==> src/rtl/ahb_slave_regbank.sv <==
//==============================================================================
// Module : ahb_slave_regbank
// Desc   : AHB-Lite word register bank with programmable wait states and a
//          two-cycle ERROR response.
// Rev    : 1.0
//==============================================================================
`default_nettype none

module ahb_slave_regbank #(
    parameter int              DATA_WIDTH  = 32,
    parameter int              ADDR        = 32,
    parameter int              DEPTH       = 16,
    parameter int              WAIT_STATES = 1,
    parameter logic [ADDR-1:0] BASE_ADDR   = '0
) (
    input  logic                  i_clk_ahb,
    input  logic                  i_rstn_ahb,
    input  logic                  i_hsel,
    input  logic [ADDR-1:0]       i_haddr,
    input  logic [1:0]            i_htrans,
    input  logic                  i_hwrite,
    input  logic [2:0]            i_hsize,
    input  logic [2:0]            i_hburst,
    input  logic [3:0]            i_hprot,
    input  logic                  i_hmastlock,
    input  logic [DATA_WIDTH-1:0] i_hwdata,
    input  logic                  i_hready,
    output logic                  o_hreadyout,
    output logic                  o_hresp,
    output logic [DATA_WIDTH-1:0] o_hrdata
);

    localparam int IDX_W = (DEPTH > 1) ? $clog2(DEPTH) : 1;

    localparam logic [2:0] c_st_idle   = 3'd0;
    localparam logic [2:0] c_st_wait   = 3'd1;
    localparam logic [2:0] c_st_access = 3'd2;
    localparam logic [2:0] c_st_err1   = 3'd3;
    localparam logic [2:0] c_st_err2   = 3'd4;

    localparam logic [2:0]      c_size_word = 3'b010;
    localparam logic [ADDR-1:0] c_depth     = ADDR'(DEPTH);
    localparam logic [4:0]      c_wait      = 5'(WAIT_STATES);

    logic [2:0]            r_state;
    logic [2:0]            w_next;
    logic [2:0]            w_launch;
    logic [3:0]            r_cnt;
    logic [IDX_W-1:0]      r_idx;
    logic                  r_write;
    logic                  r_err;
    logic [DATA_WIDTH-1:0] r_regs [DEPTH];

    wire            w_capture   = i_hsel & i_hready & i_htrans[1];
    wire [ADDR-1:0] w_offset    = i_haddr - BASE_ADDR;
    wire [ADDR-1:0] w_idx_full  = w_offset >> 2;
    wire            w_err       = (i_hsize != c_size_word) | (i_haddr[1:0] != 2'b00)
                                | (i_haddr < BASE_ADDR) | (w_idx_full >= c_depth);
    wire            w_wait_done = (({1'b0, r_cnt} + 5'd1) == c_wait);
    wire            w_wr_en     = (r_state == c_st_access) & r_write & ~r_err;
    wire            w_unused    = ^{i_htrans[0], i_hburst, i_hprot, i_hmastlock, w_offset[1:0]};

    always_ff @(posedge i_clk_ahb or negedge i_rstn_ahb) begin
        if (!i_rstn_ahb) begin
            r_state <= c_st_idle;
        end else begin
            r_state <= w_next;
        end
    end

    always_comb begin
        w_launch = c_st_wait;
        if (w_err) begin
            w_launch = c_st_err1;
        end else if (WAIT_STATES == 0) begin
            w_launch = c_st_access;
        end

        w_next = c_st_idle;
        case (r_state)
            c_st_idle, c_st_access, c_st_err2: begin
                if (w_capture) begin
                    w_next = w_launch;
                end
            end
            c_st_wait:  w_next = w_wait_done ? c_st_access : c_st_wait;
            c_st_err1:  w_next = c_st_err2;
            default:    w_next = c_st_idle;
        endcase
    end

    // Read data is only driven during the completing cycle of a read.
    always_comb begin
        o_hreadyout = 1'b1;
        o_hresp     = 1'b0;
        o_hrdata    = '0;
        case (r_state)
            c_st_wait: begin
                o_hreadyout = 1'b0;
            end
            c_st_access: begin
                if (!r_write) begin
                    o_hrdata = r_regs[r_idx];
                end
            end
            c_st_err1: begin
                o_hreadyout = 1'b0;
                o_hresp     = 1'b1;
            end
            c_st_err2: begin
                o_hresp     = 1'b1;
            end
            default: ;
        endcase
    end

    always_ff @(posedge i_clk_ahb or negedge i_rstn_ahb) begin
        if (!i_rstn_ahb) begin
            r_idx   <= '0;
            r_write <= 1'b0;
            r_err   <= 1'b0;
        end else if (w_capture) begin
            r_idx   <= w_idx_full[IDX_W-1:0];
            r_write <= i_hwrite;
            r_err   <= w_err;
        end
    end

    always_ff @(posedge i_clk_ahb or negedge i_rstn_ahb) begin
        if (!i_rstn_ahb) begin
            r_cnt <= '0;
        end else if (r_state == c_st_wait) begin
            r_cnt <= w_wait_done ? 4'd0 : r_cnt + 4'd1;
        end else begin
            r_cnt <= '0;
        end
    end

    always_ff @(posedge i_clk_ahb or negedge i_rstn_ahb) begin
        if (!i_rstn_ahb) begin
            for (int i = 0; i < DEPTH; i++) begin
                r_regs[i] <= '0;
            end
        end else if (w_wr_en) begin
            r_regs[r_idx] <= i_hwdata;
        end
    end

endmodule

`default_nettype wire

==> config.mk <==
export PLATFORM = asap7
export DESIGN_NAME = ahb_slave_regbank
export DESIGN_NICKNAME = d
export VERILOG_FILES = /design/src/rtl/ahb_slave_regbank.sv
export SDC_FILE = /design/constraint.sdc
export NUM_CORES = 1
export LEC_CHECK = 0
export ABC_AREA = 0
export BUFFER_PORTS_ARGS = -buffer_cell BUFx4_ASAP7_75t_R
export CORE_MARGIN = 1
export CORE_UTILIZATION = 60
export CORNER = TC
export DETAILED_ROUTE_END_ITERATION = 8
export GPL_TIMING_DRIVEN = 0
export PLACE_DENSITY_LB_ADDON = 0.12
export RECOVER_POWER = 25
export SYNTH_ARGS = -nofsm -noshare
export SYNTH_HDL_FRONTEND = slang
export SYNTH_SLANG_ARGS = --single-unit
export TNS_END_PERCENT = 30
==> constraint.sdc <==
# times in ps, capacitances in fF
create_clock -name i_clk_ahb -period 780 [get_ports i_clk_ahb]
set_clock_uncertainty 20 [all_clocks]
set_input_delay 117 -clock i_clk_ahb [delete_from_list [all_inputs] [get_ports i_clk_ahb]]
set_output_delay 117 -clock i_clk_ahb [all_outputs]
set_load 3 [all_outputs]
; After elaboration in Yosys (flattened, before gate mapping)
; Index checks and enable logic that the tools add are counted.
[classes]
bitwise = 8
n_addsub = 2
eq_ne = 6
reduce_logical = 6
div = 0
magnitude_cmp = 3
n_shift = 0
muxes = 16
n_mul = 0
[ops]
columns = operator, n
row1 = bitwise mux 512 bit, 1
row2 = 2-to-1 mux 32 bit, 5
row3 = binary-select mux 32 bit (select 4 bit), 1
row4 = demux 32 bit (select 4 bit), 1
row5 = >= comparator 30 x 5 -> 1 bit (second input constant), 1
row6 = case mux 3 bit (3 select lines), 1
row7 = 2-to-1 mux 4 bit, 2
row8 = == test 3 x 2 -> 1 bit (second input constant), 2
row9 = 2-to-1 mux 2 bit, 3
row10 = adder 4 x 1 -> 5 bit (second input constant), 1
row11 = == test 5 x 1 -> 1 bit (second input constant), 1
row12 = >= comparator 5 bit (second input constant), 1
row13 = less-than comparator 5 x 1 -> 1 bit (second input constant), 1
row14 = NOT 4 -> 5 bit, 1
row15 = adder 4 x 1 -> 4 bit (second input constant), 1
row16 = AND 1 bit, 4
row17 = OR reduction 2 bit, 2
row18 = == test 3 x 1 -> 1 bit (second input constant), 1
row19 = == test 3 bit (second input constant), 1
row20 = zero test 3 bit, 1
row21 = inequality test 3 x 2 -> 1 bit (second input constant), 1
row22 = OR reduction 3 bit, 1
row23 = 2-to-1 mux 1 bit, 2
row24 = bitwise OR 1 bit, 2
row25 = other kinds (3), 3
[word_totals]
n_memories = 0
romBits = 0
output_inout_bits = 34
word_cells = 62
mem_bits_rw = 0
regBits = 525
latch_bits = 0

; Depth between registers and ports, before layout
; Gate-level depths: netlist of the first run.
[logic_depth]
word_depth = 6
mapped_depth = 9

; Worst setup path before layout of the first run
; No wires, ideal clock.
[synth_timing]
path_type = register to output
startpoint = register r_idx[1]
endpoint = output o_hrdata[10]
n_path_buf = 3
arrival_ps = 278.6
path_slack_ps = 364.4
path_stages_with_launch = 9
path_cell_list = DFFASRHQNx1 -> BUFx3 -> INVx2 -> BUFx3 -> BUFx3 -> NAND2x1 -> OA211x2 -> OR4x1 -> AO222x2
[synth_via]
elab_chain_cells = 6
[synth_rtl]
columns = item, line_no
row1 = from (decl), 49  ; logic [IDX_W-1:0] r_idx;
row2 = from (signal assigned), 123  ; r_idx <= w_idx_full[IDX_W-1:0];
row3 = NOT 4 -> 5 bit (implied by the code), 103  ; o_hrdata = r_regs[r_idx];
row4 = binary-select mux 32 bit (select 4 bit), 103
row5 = 2-to-1 mux 32 bit (implied by the code) (2 in a row), 103
row6 = 2-to-1 mux 32 bit, 102  ; if (!r_write) begin
row7 = 2-to-1 mux 32 bit, 97  ; case (r_state)
row8 = to (decl), 30  ; output logic [DATA_WIDTH-1:0] o_hrdata
; No other way between the ends. The select of a mux whose other input is x is not followed.

; Worst setup path after layout of the first run
[layout_timing]
startpoint = register r_idx[1]
endpoint = output o_hrdata[13]
; The elaborated chain is that of the path after synthesis.

==> results.py, run 1 <==
metrics = {
    "place": {
        "place_area_sq_um": 440.3,
        "dpl.hpwl_um": 7711,
        "gp_congestion": 0.6375,
        "portBuffers": 74,
    },
    "detailed_routing": {
        "dr.first_iter.drc_count": 861,
        "drt-m2-wl_um": 3292,
        "wl_per_cell_um": 2.990,
        "firstDrtPassIters": 4,
        "vias": 29550,
        "via_per_inst": 8.137,
        "m4_length_um": 1861,
        "drc": 0,
        "ant_nets": 0,
        "drt_wl_total_um": 10860,
        "wl_m3_um": 5383,
    },
    "clock_network": {
        "cts_setup_buffers": 0,
        "path_clk_slew_ps": 23,
        "htreeDepth": 1,
        "cts_buffers": 30,
        "cts_max_path_buffers": 3,
        "root_buffer": "BUFx8",
        "cts.sinks": 525,
        "clk_latency_ps": 105,
        "cts_tree": "built",
    },
    "sta": {
        "min_period_ps": 637.7,
        "fmax_mhz": 1568,
        "hold_viol": 0,
        "maxSlewHeadroom_pct": -98.20,
        "tns_ps": 0,
        "worst_pin_slew_ps": 634.3,
        "setup_viol": 0,
        "rsz0062_at_grt": "false",
        "period_share_pct": 81.76,
        "final-max-slew-violation-count": 193,
    },
    "setup_path": {
        "critPathKind": "flip-flop to primary output",
        "r2r-start": "r_state[1]",
        "setup.worst_path.start": "r_idx[1]",
        "crit_chain": "BUFx3 -> INVx2 -> BUFx3 -> BUFx3 -> BUFx2 -> OAI21x1 -> AO21x1 -> AO222x2 -> BUFx4",
        "cp_slowest_cell": "DFFASRHQNx1",
        "critical_path.top_delay_family": "buffers and inverters",
        "path_buf_inv": 6,
        "crit_arrival_ps": 501,
        "crit_required_ps": 643,
        "start_kind": "flip-flop",
        "critPathMaxStageDelay_ps": 67,
        "cp_common_cell": "BUFx3",
        "end_kind": "primary output",
        "cp_max_fo": 10,
    },
    "status": {
        "outcome": "finished, violations left",
        "failed_checks": "max-capacitance violations, max-slew violations",
    },
    "layout": {
        "stdcell_area_sq_um": 452.4,
        "fin_nets": 3453,
        "syn2layout_area_growth_pct": 12.83,
        "drive_gt1_share_pct": 29.52,
        "diodes": 0,
    },
    "synth": {
        "postSynthCellCount": 2735,
        "postSynthAreaPerCell_sq_um": 0.1466,
        "ys_types": 27,
        "yosysWarnings": 1,
        "ys_ff_latch": 525,
        "yosysSeqAreaShare_pct": 49.63,
        "syn_area_sq_um": 401.0,
    },
    "run": {
        "cap_violations": 1,
    },
    "grt": {
        "grt_pass1_wl_um": 15670,
        "grt_use_total_pct": 16.58,
        "grt_pass1_vias": 25990,
        "grt-ovfl-total": 0,
        "grt_max_degree": 139,
    },
    "die": {
        "die_w_um": 27.85,
        "coreArea_sq_um": 662.1,
        "die-area_sq_um": 775.7,
        "ios": 116,
        "dieHeight_um": 27.85,
        "rows": 95,
        "start_util_pct": 60.56,
    },
    "min_path": {
        "min_from": "i_hwdata[17]",
        "hp-class": "primary input to flip-flop",
    },
    "power": {
        "powerDensity_nw_per_um2": 3020,
        "max-vdd-ir-drop_uv": 2398,
        "power_leakage_nw": 374.1,
    },
}
[final timing paths]
| check | end | slack (ps) | depth (start not counted) |
|---|---|---|---|
| min | r_regs[113] | 22 | 2 |
| max | o_hrdata[13] | 142 | 9 |
| min reg2reg | r_regs[195] | 36 | 1 |
| max reg2reg | r_regs[463] | 380 | 7 |
| min in group asynchronous | r_regs[458] | 77 | 2 |
| max in group asynchronous | r_regs[441] | 171 | 4 |
[synth_stat cells, drive strengths merged]
cell       number  area, sq um
AND2           13        1.137
AND3            6       0.5249
AND4            6       0.6124
AND5            5       0.5832
AO21          197        17.23
AO22            1       0.1312
AO222          32        5.599
AO32            1       0.1166
BUF           273        22.74
DFFASRHQN     525        199.0
INV           202        8.850
NAND2         581        50.83
NOR2          129        11.28
OA21          290        29.60
OA211         192        22.39
OAI21         162        18.90
OR2            64        5.599
OR3             3       0.2624
OR4            43        4.389
OR5             7       0.8165
TIEHI           1      0.04374
XOR2            2       0.3208
[cell families after synthesis]
kind of cell	count (synthesis)	share of synthesized area, %
AND/OR/NAND/NOR	857	18.96
XOR/XNOR	2	0.07999
AO/OA/AOI/OAI	875	23.43
flip-flops	525	49.63
other	1	0.01091
buffers and inverters	475	7.879
[cell type report]
| type | instances | area (sq um) |
|---|---|---|
| Inverter | 202 | 8.850 |
| Clock inverter | 9 | 0.7582 |
| Timing Repair Buffer | 80 | 9.419 |
| Multi-Input combinational cell | 1734 | 170.3 |
| Fill cell | 3459 | 209.7 |
| Clock buffer | 46 | 11.40 |
| Buffer | 273 | 22.74 |
| Tap cell | 238 | 6.940 |
| Sequential cell | 525 | 199.0 |
| Tie cell | 525 | 22.96 |
[worst reg2reg max path: cells and delay by family (launching register included)]
kind                   cells  stage delay (ps)
buffers and inverters      3              131
AOI/OAI and AO/OA          1               11
DFF                        1               78
and+or+nand+nor            3              132
[what timing repair did]
item	CTS	global route
resized for setup	0	0
hold buffers	1	0
endpoints found under the hold margin	34	0
[placed cells by master (no fill, tap or decap)]
master       count
AO21x1         197
BUFx16f         28
AND4x1           6
AO22x1           1
AND5x1           5
BUFx6f          15
TIEHIx1        525
BUFx12f          2
OR5x1            7
AND3x1           6
INVx4            2
BUFx3           34
OR3x1            3
INVx2            1
OR4x1           43
AO32x1           1
INVx1          201
OAI21x1        162
BUFx2          213
INVx3            6
BUFx24           4
BUFx8            7
BUFx4f          20
AO222x2         32
INVx8            1
BUFx10           3
AND2x2          13
XOR2x2           2
DFFASRHQNx1    525
OA21x2         290
OR2x2           64
NOR2x1         129
BUFx4           73
NAND2x1        581
OA211x2        192
[per-layer routing]
layer / global-route usage, % / share of wire [%] / up-vias
M7: 0.2461 / 0.22 / -
M6: 0.1688 / 0.17 / 8
M5: 2.648 / 2.5 / 20
M4: 4.882 / 17 / 228
M3: 34.62 / 50 / 2956
M2: 39.12 / 30 / 16540
M1: - / - / 9806
[power by group]
part / internal, mW / switching, mW / total, mW / leakage, nW
logic: 0.104 / 0.191 / 0.295 / 276
registers: 0.477 / 0.00214 / 0.480 / 80.2
clock network: 0.308 / 0.284 / 0.591 / 18.3
[state kept, by name (all words and copies together) (netlist names)]
register / count
r_err: 1
r_idx: 4
r_regs: 512
r_cnt: 4
r_write: 1
r_state: 3
[stage by stage]
step	worst slack [ps]	instances	hold slack (ps)	util, %	total power, mW
after floorplan	364.4	3259	34.88	-	0.6949
after global placement	116.2	3571	36.44	66.21	0.7751
after detailed placement	262.7	3575	36.87	66.50	0.7784
after CTS	150.1	3631	12.07	68.35	1.357
after global routing	136.1	3632	17.21	68.33	1.391
final	142.3	3632	22.14	68.33	1.366
(Power assumes the default switching activity.)
==> run 2, diff against run 1 <==
- clock period: 780 -> 650 ps (I/O delays scaled with it)
==> results.py, run 2 (synthesis results as in run 1) <==
metrics = {
    "setup_path": {
        "crit_chain": "BUFx3 -> INVx2 -> BUFx3 -> BUFx3 -> BUFx2 -> OAI21x1 -> AO21x1 -> AO222x2 -> BUFx4",
        "critPathMaxStageDelay_ps": 68,
        "critical_path.top_delay_family": "buffers and inverters",
        "r2r_end": "r_regs[463]",
        "r2r-start": "r_state[1]",
        "end_kind": "primary output",
        "critPathKind": "flip-flop to primary output",
        "crit_arrival_ps": 503,
        "crit_cells": 9,
        "r2r_slack_ps": 248,
        "cp_common_cell": "BUFx3",
        "path_buf_inv": 6,
        "crit_required_ps": 533,
        "cp_max_fo": 10,
        "worstRegToRegCells": 7,
        "start_kind": "flip-flop",
        "cp_slowest_cell": "DFFASRHQNx1",
    },
    "layout": {
        "final_cell_mix": "NAND2x1, DFFASRHQNx1, TIEHIx1",
        "final_common_cell": "NAND2x1",
        "reg_top3": "r_regs x512, r_cnt x4, r_idx x4",
        "register_area_sq_um": 199.0,
        "largest_register_ffs": 512,
        "fin_nets": 3457,
        "drive_gt1_share_pct": 29.61,
        "syn2layout_area_growth_pct": 12.90,
        "regMostFlops": "r_regs",
        "multi_input_area_sq_um": 170.3,
        "fillCellCount": 3464,
        "utilization_pct": 68.38,
        "diodes": 0,
    },
    "die": {
        "die_w_um": 27.85,
        "dieHeight_um": 27.85,
        "ios": 116,
        "start_util_pct": 60.56,
        "die-area_sq_um": 775.7,
        "coreArea_sq_um": 662.1,
        "rows": 95,
    },
    "detailed_routing": {
        "wl_m3_um": 5395,
        "drc": 0,
        "vias": 29860,
        "ant_nets": 0,
        "drt-m2-wl_um": 3283,
        "dr.first_iter.drc_count": 925,
        "m4_length_um": 1885,
        "via_per_inst": 8.213,
        "drt_wl_total_um": 10890,
        "wl_per_cell_um": 2.994,
        "firstDrtPassIters": 4,
    },
    "place": {
        "dpl.hpwl_um": 7711,
        "gp_congestion": 0.6375,
        "portBuffers": 74,
    },
    "min_path": {
        "min_from": "i_hwdata[3]",
        "hold_depth": 2,
        "hp-class": "primary input to flip-flop",
        "hold_end": "r_regs[483]",
    },
    "status": {
        "outcome": "finished, violations left",
        "failed_checks": "max-capacitance violations, max-slew violations",
    },
    "grt": {
        "grt_max_degree": 139,
        "grt-ovfl-total": 0,
        "grt_pass1_wl_um": 15680,
        "grt_use_total_pct": 16.60,
        "grt_pass1_vias": 26000,
    },
    "sta": {
        "rsz0062_at_grt": "false",
        "fmax_mhz": 1611,
        "tns_ps": 0,
        "final-max-slew-violation-count": 119,
        "hold_viol": 0,
        "period_share_pct": 95.48,
        "maxSlewHeadroom_pct": -96.44,
        "min_period_ps": 620.6,
        "setup_viol": 0,
        "worst_pin_slew_ps": 628.6,
    },
    "run": {
        "cap_violations": 1,
    },
    "clock_network": {
        "cts-resized-gates": 0,
        "htreeDepth": 1,
        "path_clk_slew_ps": 19,
        "cts_max_path_buffers": 3,
        "clk_latency_ps": 106,
        "cts.sinks": 525,
        "root_buffer": "BUFx8",
        "cts_tree": "built",
        "cts_buffers": 30,
    },
    "power": {
        "total_power_mw": 1.640,
        "powerDensity_nw_per_um2": 3623,
        "power_leakage_nw": 374.3,
        "max-vdd-ir-drop_uv": 2875,
    },
}
run 2: changes by cell type in the layout (fill, tap and decap cells not counted):
cell   change
BUFx2      +4
run 2: stage by stage:
stage | setup slack (ps) | instances | hold slack (ps) | instance area (sq um)
6_report | 29.39 | 3636 | 2.046 | 452.7
5_1_grt | 25.64 | 3636 | 0.2154 | 452.7
4_1_cts | 39.63 | 3633 | 1.069 | 452.7
3_5_place_dp | 152.2 | 3575 | 36.87 | 440.3
3_3_place_gp | 5.661 | 3571 | 36.44 | 438.4
2_1_floorplan | 253.9 | 3259 | 34.88 | 423.9
run 2: what timing repair did:
| action | CTS | global route |
|---|---|---|
| hold buffers | 3 | 2 |
| setup buffers | 0 | 0 |
| endpoints found under the hold margin | 71 | 4 |
run 2: per-layer routing:
metal	vias up	GRT usage, %	part of all wire (%)
M7	-	0.2461	0.19
M6	9	0.1688	0.15
M5	20	2.648	2.6
M4	250	4.882	17
M3	3034	34.68	50
M2	16740	39.19	30
M1	9814	-	-
run 2: layout make-up:
class	instances	share of cell area [%]
Buffer	273	5.024
Tap cell	238	1.533
Sequential cell	525	43.96
Multi-Input combinational cell	1734	37.62
Clock buffer	46	2.519
Tie cell	525	5.072
Timing Repair Buffer	84	2.145
Clock inverter	9	0.1675
Inverter	202	1.955
run 2: where the power goes:
group / internal, mW / switching [mW]
sequential: 0.573 / 0.00261
combinational: 0.126 / 0.229
clock: 0.369 / 0.341
total: 1.07 / 0.572
run 2: worst max-delay path by stage:
stage | start | end | slack (ps)
6_report | r_idx[1] | o_hrdata[13] | 29
2_1_floorplan | r_idx[1] | o_hrdata[10] | 254
3_3_place_gp | i_rstn_ahb | r_regs[408] | 6
5_1_grt | r_idx[1] | o_hrdata[13] | 26
4_1_cts | r_idx[1] | o_hrdata[13] | 40
3_5_place_dp | r_idx[1] | o_hrdata[13] | 152
==> run 3, diff against run 2 <==
- ABC_AREA: 0 -> 1
- CTS_BUF_LIST: default -> BUFx16f_ASAP7_75t_R
- SKIP_CTS_REPAIR_TIMING: default -> 1
==> results.py, run 3 <==
metrics = {
    "synth": {
        "synthFlopType": "DFFASRHQNx1",
        "ys_types": 29,
        "synth_area_leaders": "DFFASRHQNx1, NOR3x1, NOR2x1",
        "postSynthCellCount": 4058,
        "ys_ff_latch": 525,
        "synthArstFlopShare_pct": 100.0,
        "postSynthAreaPerCell_sq_um": 0.1423,
        "yosysSeqAreaShare_pct": 34.47,
        "yosysWarnings": 1,
        "ys_top_cells_by_count": "NOR2x1, AOI21x1, DFFASRHQNx1",
        "synth_most_common_cell": "NOR2x1",
        "yosys.area.top_type": "DFFASRHQNx1",
        "synth_top_area_share_pct": 34.47,
        "syn_area_sq_um": 577.3,
    },
    "setup_path": {
        "start_kind": "flip-flop",
        "path_buf_inv": 5,
        "r2r-start": "r_idx[2]",
        "crit_required_ps": 533,
        "r2r_end": "r_regs[125]",
        "cp_slowest_cell": "DFFASRHQNx1",
        "setup.worst_path.start": "r_idx[0]",
        "crit_chain": "BUFx6f -> INVx3 -> BUFx3 -> BUFx3 -> NOR2x1 -> OAI21x1 -> AOI21x1 -> NOR2x1 -> AOI21x1 -> BUFx4",
        "r2r_slack_ps": 301,
        "crit_arrival_ps": 420,
        "worstRegToRegCells": 6,
        "critPathKind": "flip-flop to primary output",
        "critPathMaxStageDelay_ps": 61,
        "end_kind": "primary output",
        "cp_max_fo": 10,
        "critical_path.top_delay_family": "buffers and inverters",
    },
    "layout": {
        "final_common_cell": "NOR2x1",
        "fillCellCount": 5193,
        "final_cell_count_no_fill": 5006,
        "fin_nets": 4780,
        "register_area_sq_um": 199.0,
        "reg_top3": "r_regs x512, r_cnt x4, r_idx x4",
        "diodes": 0,
        "drive_gt1_share_pct": 15.70,
        "largest_register_ffs": 512,
        "syn2layout_area_growth_pct": 9.228,
        "regMostFlops": "r_regs",
        "final_cell_mix": "NOR2x1, AOI21x1, INVx1",
        "utilization_pct": 66.21,
        "multi_input_area_sq_um": 305.4,
    },
    "sta": {
        "setup_viol": 0,
        "final-max-slew-violation-count": 309,
        "period_share_pct": 82.68,
        "hold_viol": 0,
        "fin_hold_ws_ps": 25.99,
        "min_period_ps": 537.4,
        "worst_pin_slew_ps": 579.5,
        "maxSlewHeadroom_pct": -81.09,
        "fmax_mhz": 1861,
        "rsz0062_at_grt": "false",
        "tns_ps": 0,
    },
    "status": {
        "outcome": "finished, violations left",
        "failed_checks": "max-capacitance violations, max-slew violations",
    },
    "grt": {
        "grt_max_degree": 113,
        "grt_pass1_wl_um": 21710,
        "grt_use_total_pct": 16.76,
        "grt_pass1_vias": 33960,
        "grt-ovfl-total": 0,
    },
    "detailed_routing": {
        "via_per_inst": 7.688,
        "drt-m2-wl_um": 5202,
        "wl_m3_um": 7574,
        "ant_nets": 0,
        "drt_wl_total_um": 15190,
        "firstDrtPassIters": 5,
        "drc": 0,
        "m4_length_um": 2029,
        "vias": 38490,
        "wl_per_cell_um": 3.034,
        "dr.first_iter.drc_count": 675,
    },
    "clock_network": {
        "clk_latency_ps": 81,
        "root_buffer": "BUFx16f",
        "cts_buffers": 34,
        "cts_tree": "built",
        "cts.sinks": 525,
        "htreeDepth": 2,
        "path_clk_slew_ps": 15,
        "cts_max_path_buffers": 3,
    },
    "min_path": {
        "hp-class": "primary input to flip-flop",
        "hold_end": "r_write",
        "min_from": "i_hwrite",
        "hold_depth": 2,
    },
    "die": {
        "ios": 116,
        "rows": 114,
        "dieHeight_um": 33.02,
        "die-area_sq_um": 1090,
        "coreArea_sq_um": 952.4,
        "start_util_pct": 60.62,
        "die_w_um": 33.02,
    },
    "power": {
        "total_power_mw": 3.337,
        "powerDensity_nw_per_um2": 5291,
        "max-vdd-ir-drop_uv": 2959,
        "power_leakage_nw": 411.2,
    },
    "place": {
        "gp_congestion": 0.6161,
        "portBuffers": 74,
        "place_inst": 4947,
        "dpl.hpwl_um": 11280,
    },
    "run": {
        "cap_violations": 1,
    },
}
## run 3: changes by cell type after synthesis, sizes merged, moves of 96 or more
| cell | change |
|---|---|
| OA21 | -289 |
| AO21 | -190 |
| NAND2 | -561 |
| BUF | +117 |
| NOR3 | +512 |
| OA211 | -192 |
| INV | +328 |
| NOR2 | +990 |
| AOI21 | +672 |
| OAI21 | +96 |
## run 3: layout make-up
class	count	area share [%]
Buffer	390	7.857
Clock buffer	35	1.780
Clock inverter	23	0.3329
Inverter	530	3.695
Multi-Input combinational cell	2612	48.43
Sequential cell	525	31.56
Tap cell	286	1.323
Tie cell	525	3.642
Timing Repair Buffer	80	1.378
## run 3: metrics by stage
step	area (sq um)	setup slack (ps)
after floorplan	600.2	292.1
after global placement	616.1	-38.53
after detailed placement	618.4	204.4
after CTS	631.8	112.4
after global routing	630.6	101.0
final	630.6	112.6
## run 3: routing by layer
metal	global-route usage, %	part of all wire [%]	vias up
M6	0	0.013	0
M3	34.70	50	2880
M5	2.853	2.5	4
M7	0	0	-
M2	39.87	34	21890
M4	4.614	13	221
M1	-	-	13500
## run 3: worst max-delay path by stage
stage,slack (ps),end,cells past startpoint
floorplan,292,o_hrdata[0],6
global placement,-39,r_regs[417],1
detailed placement,204,o_hrdata[3],7
CTS,112,o_hrdata[3],7
global route,101,o_hrdata[3],10
finish,113,o_hrdata[3],10
## run 3: kinds of logic (layout without fill, tap and decap cells)
logic type / Yosys count / in the layout / share of synthesized area [%]
AO/OA/AOI/OAI: 939 / 939 / 18.94
buffers and inverters: 920 / 1058 / 12.62
other: 1 / 525 / 0.007577
flip-flops: 525 / 525 / 34.47
AND/OR/NAND/NOR: 1673 / 1673 / 33.96
## run 3: where the power goes
group / internal, mW / leakage [nW] / switching (mW)
registers: 1.07 / 95.2 / 0.138
logic: 0.450 / 296 / 0.914
clock network: 0.385 / 19.7 / 0.378
total: 1.91 / 411 / 1.43
## run 3: worst register-to-register path: cells and delay by family, from the launching register on
family        cells  stage delay, ps
buf+inv           3             137
simple gates      3              94
flops             1              77
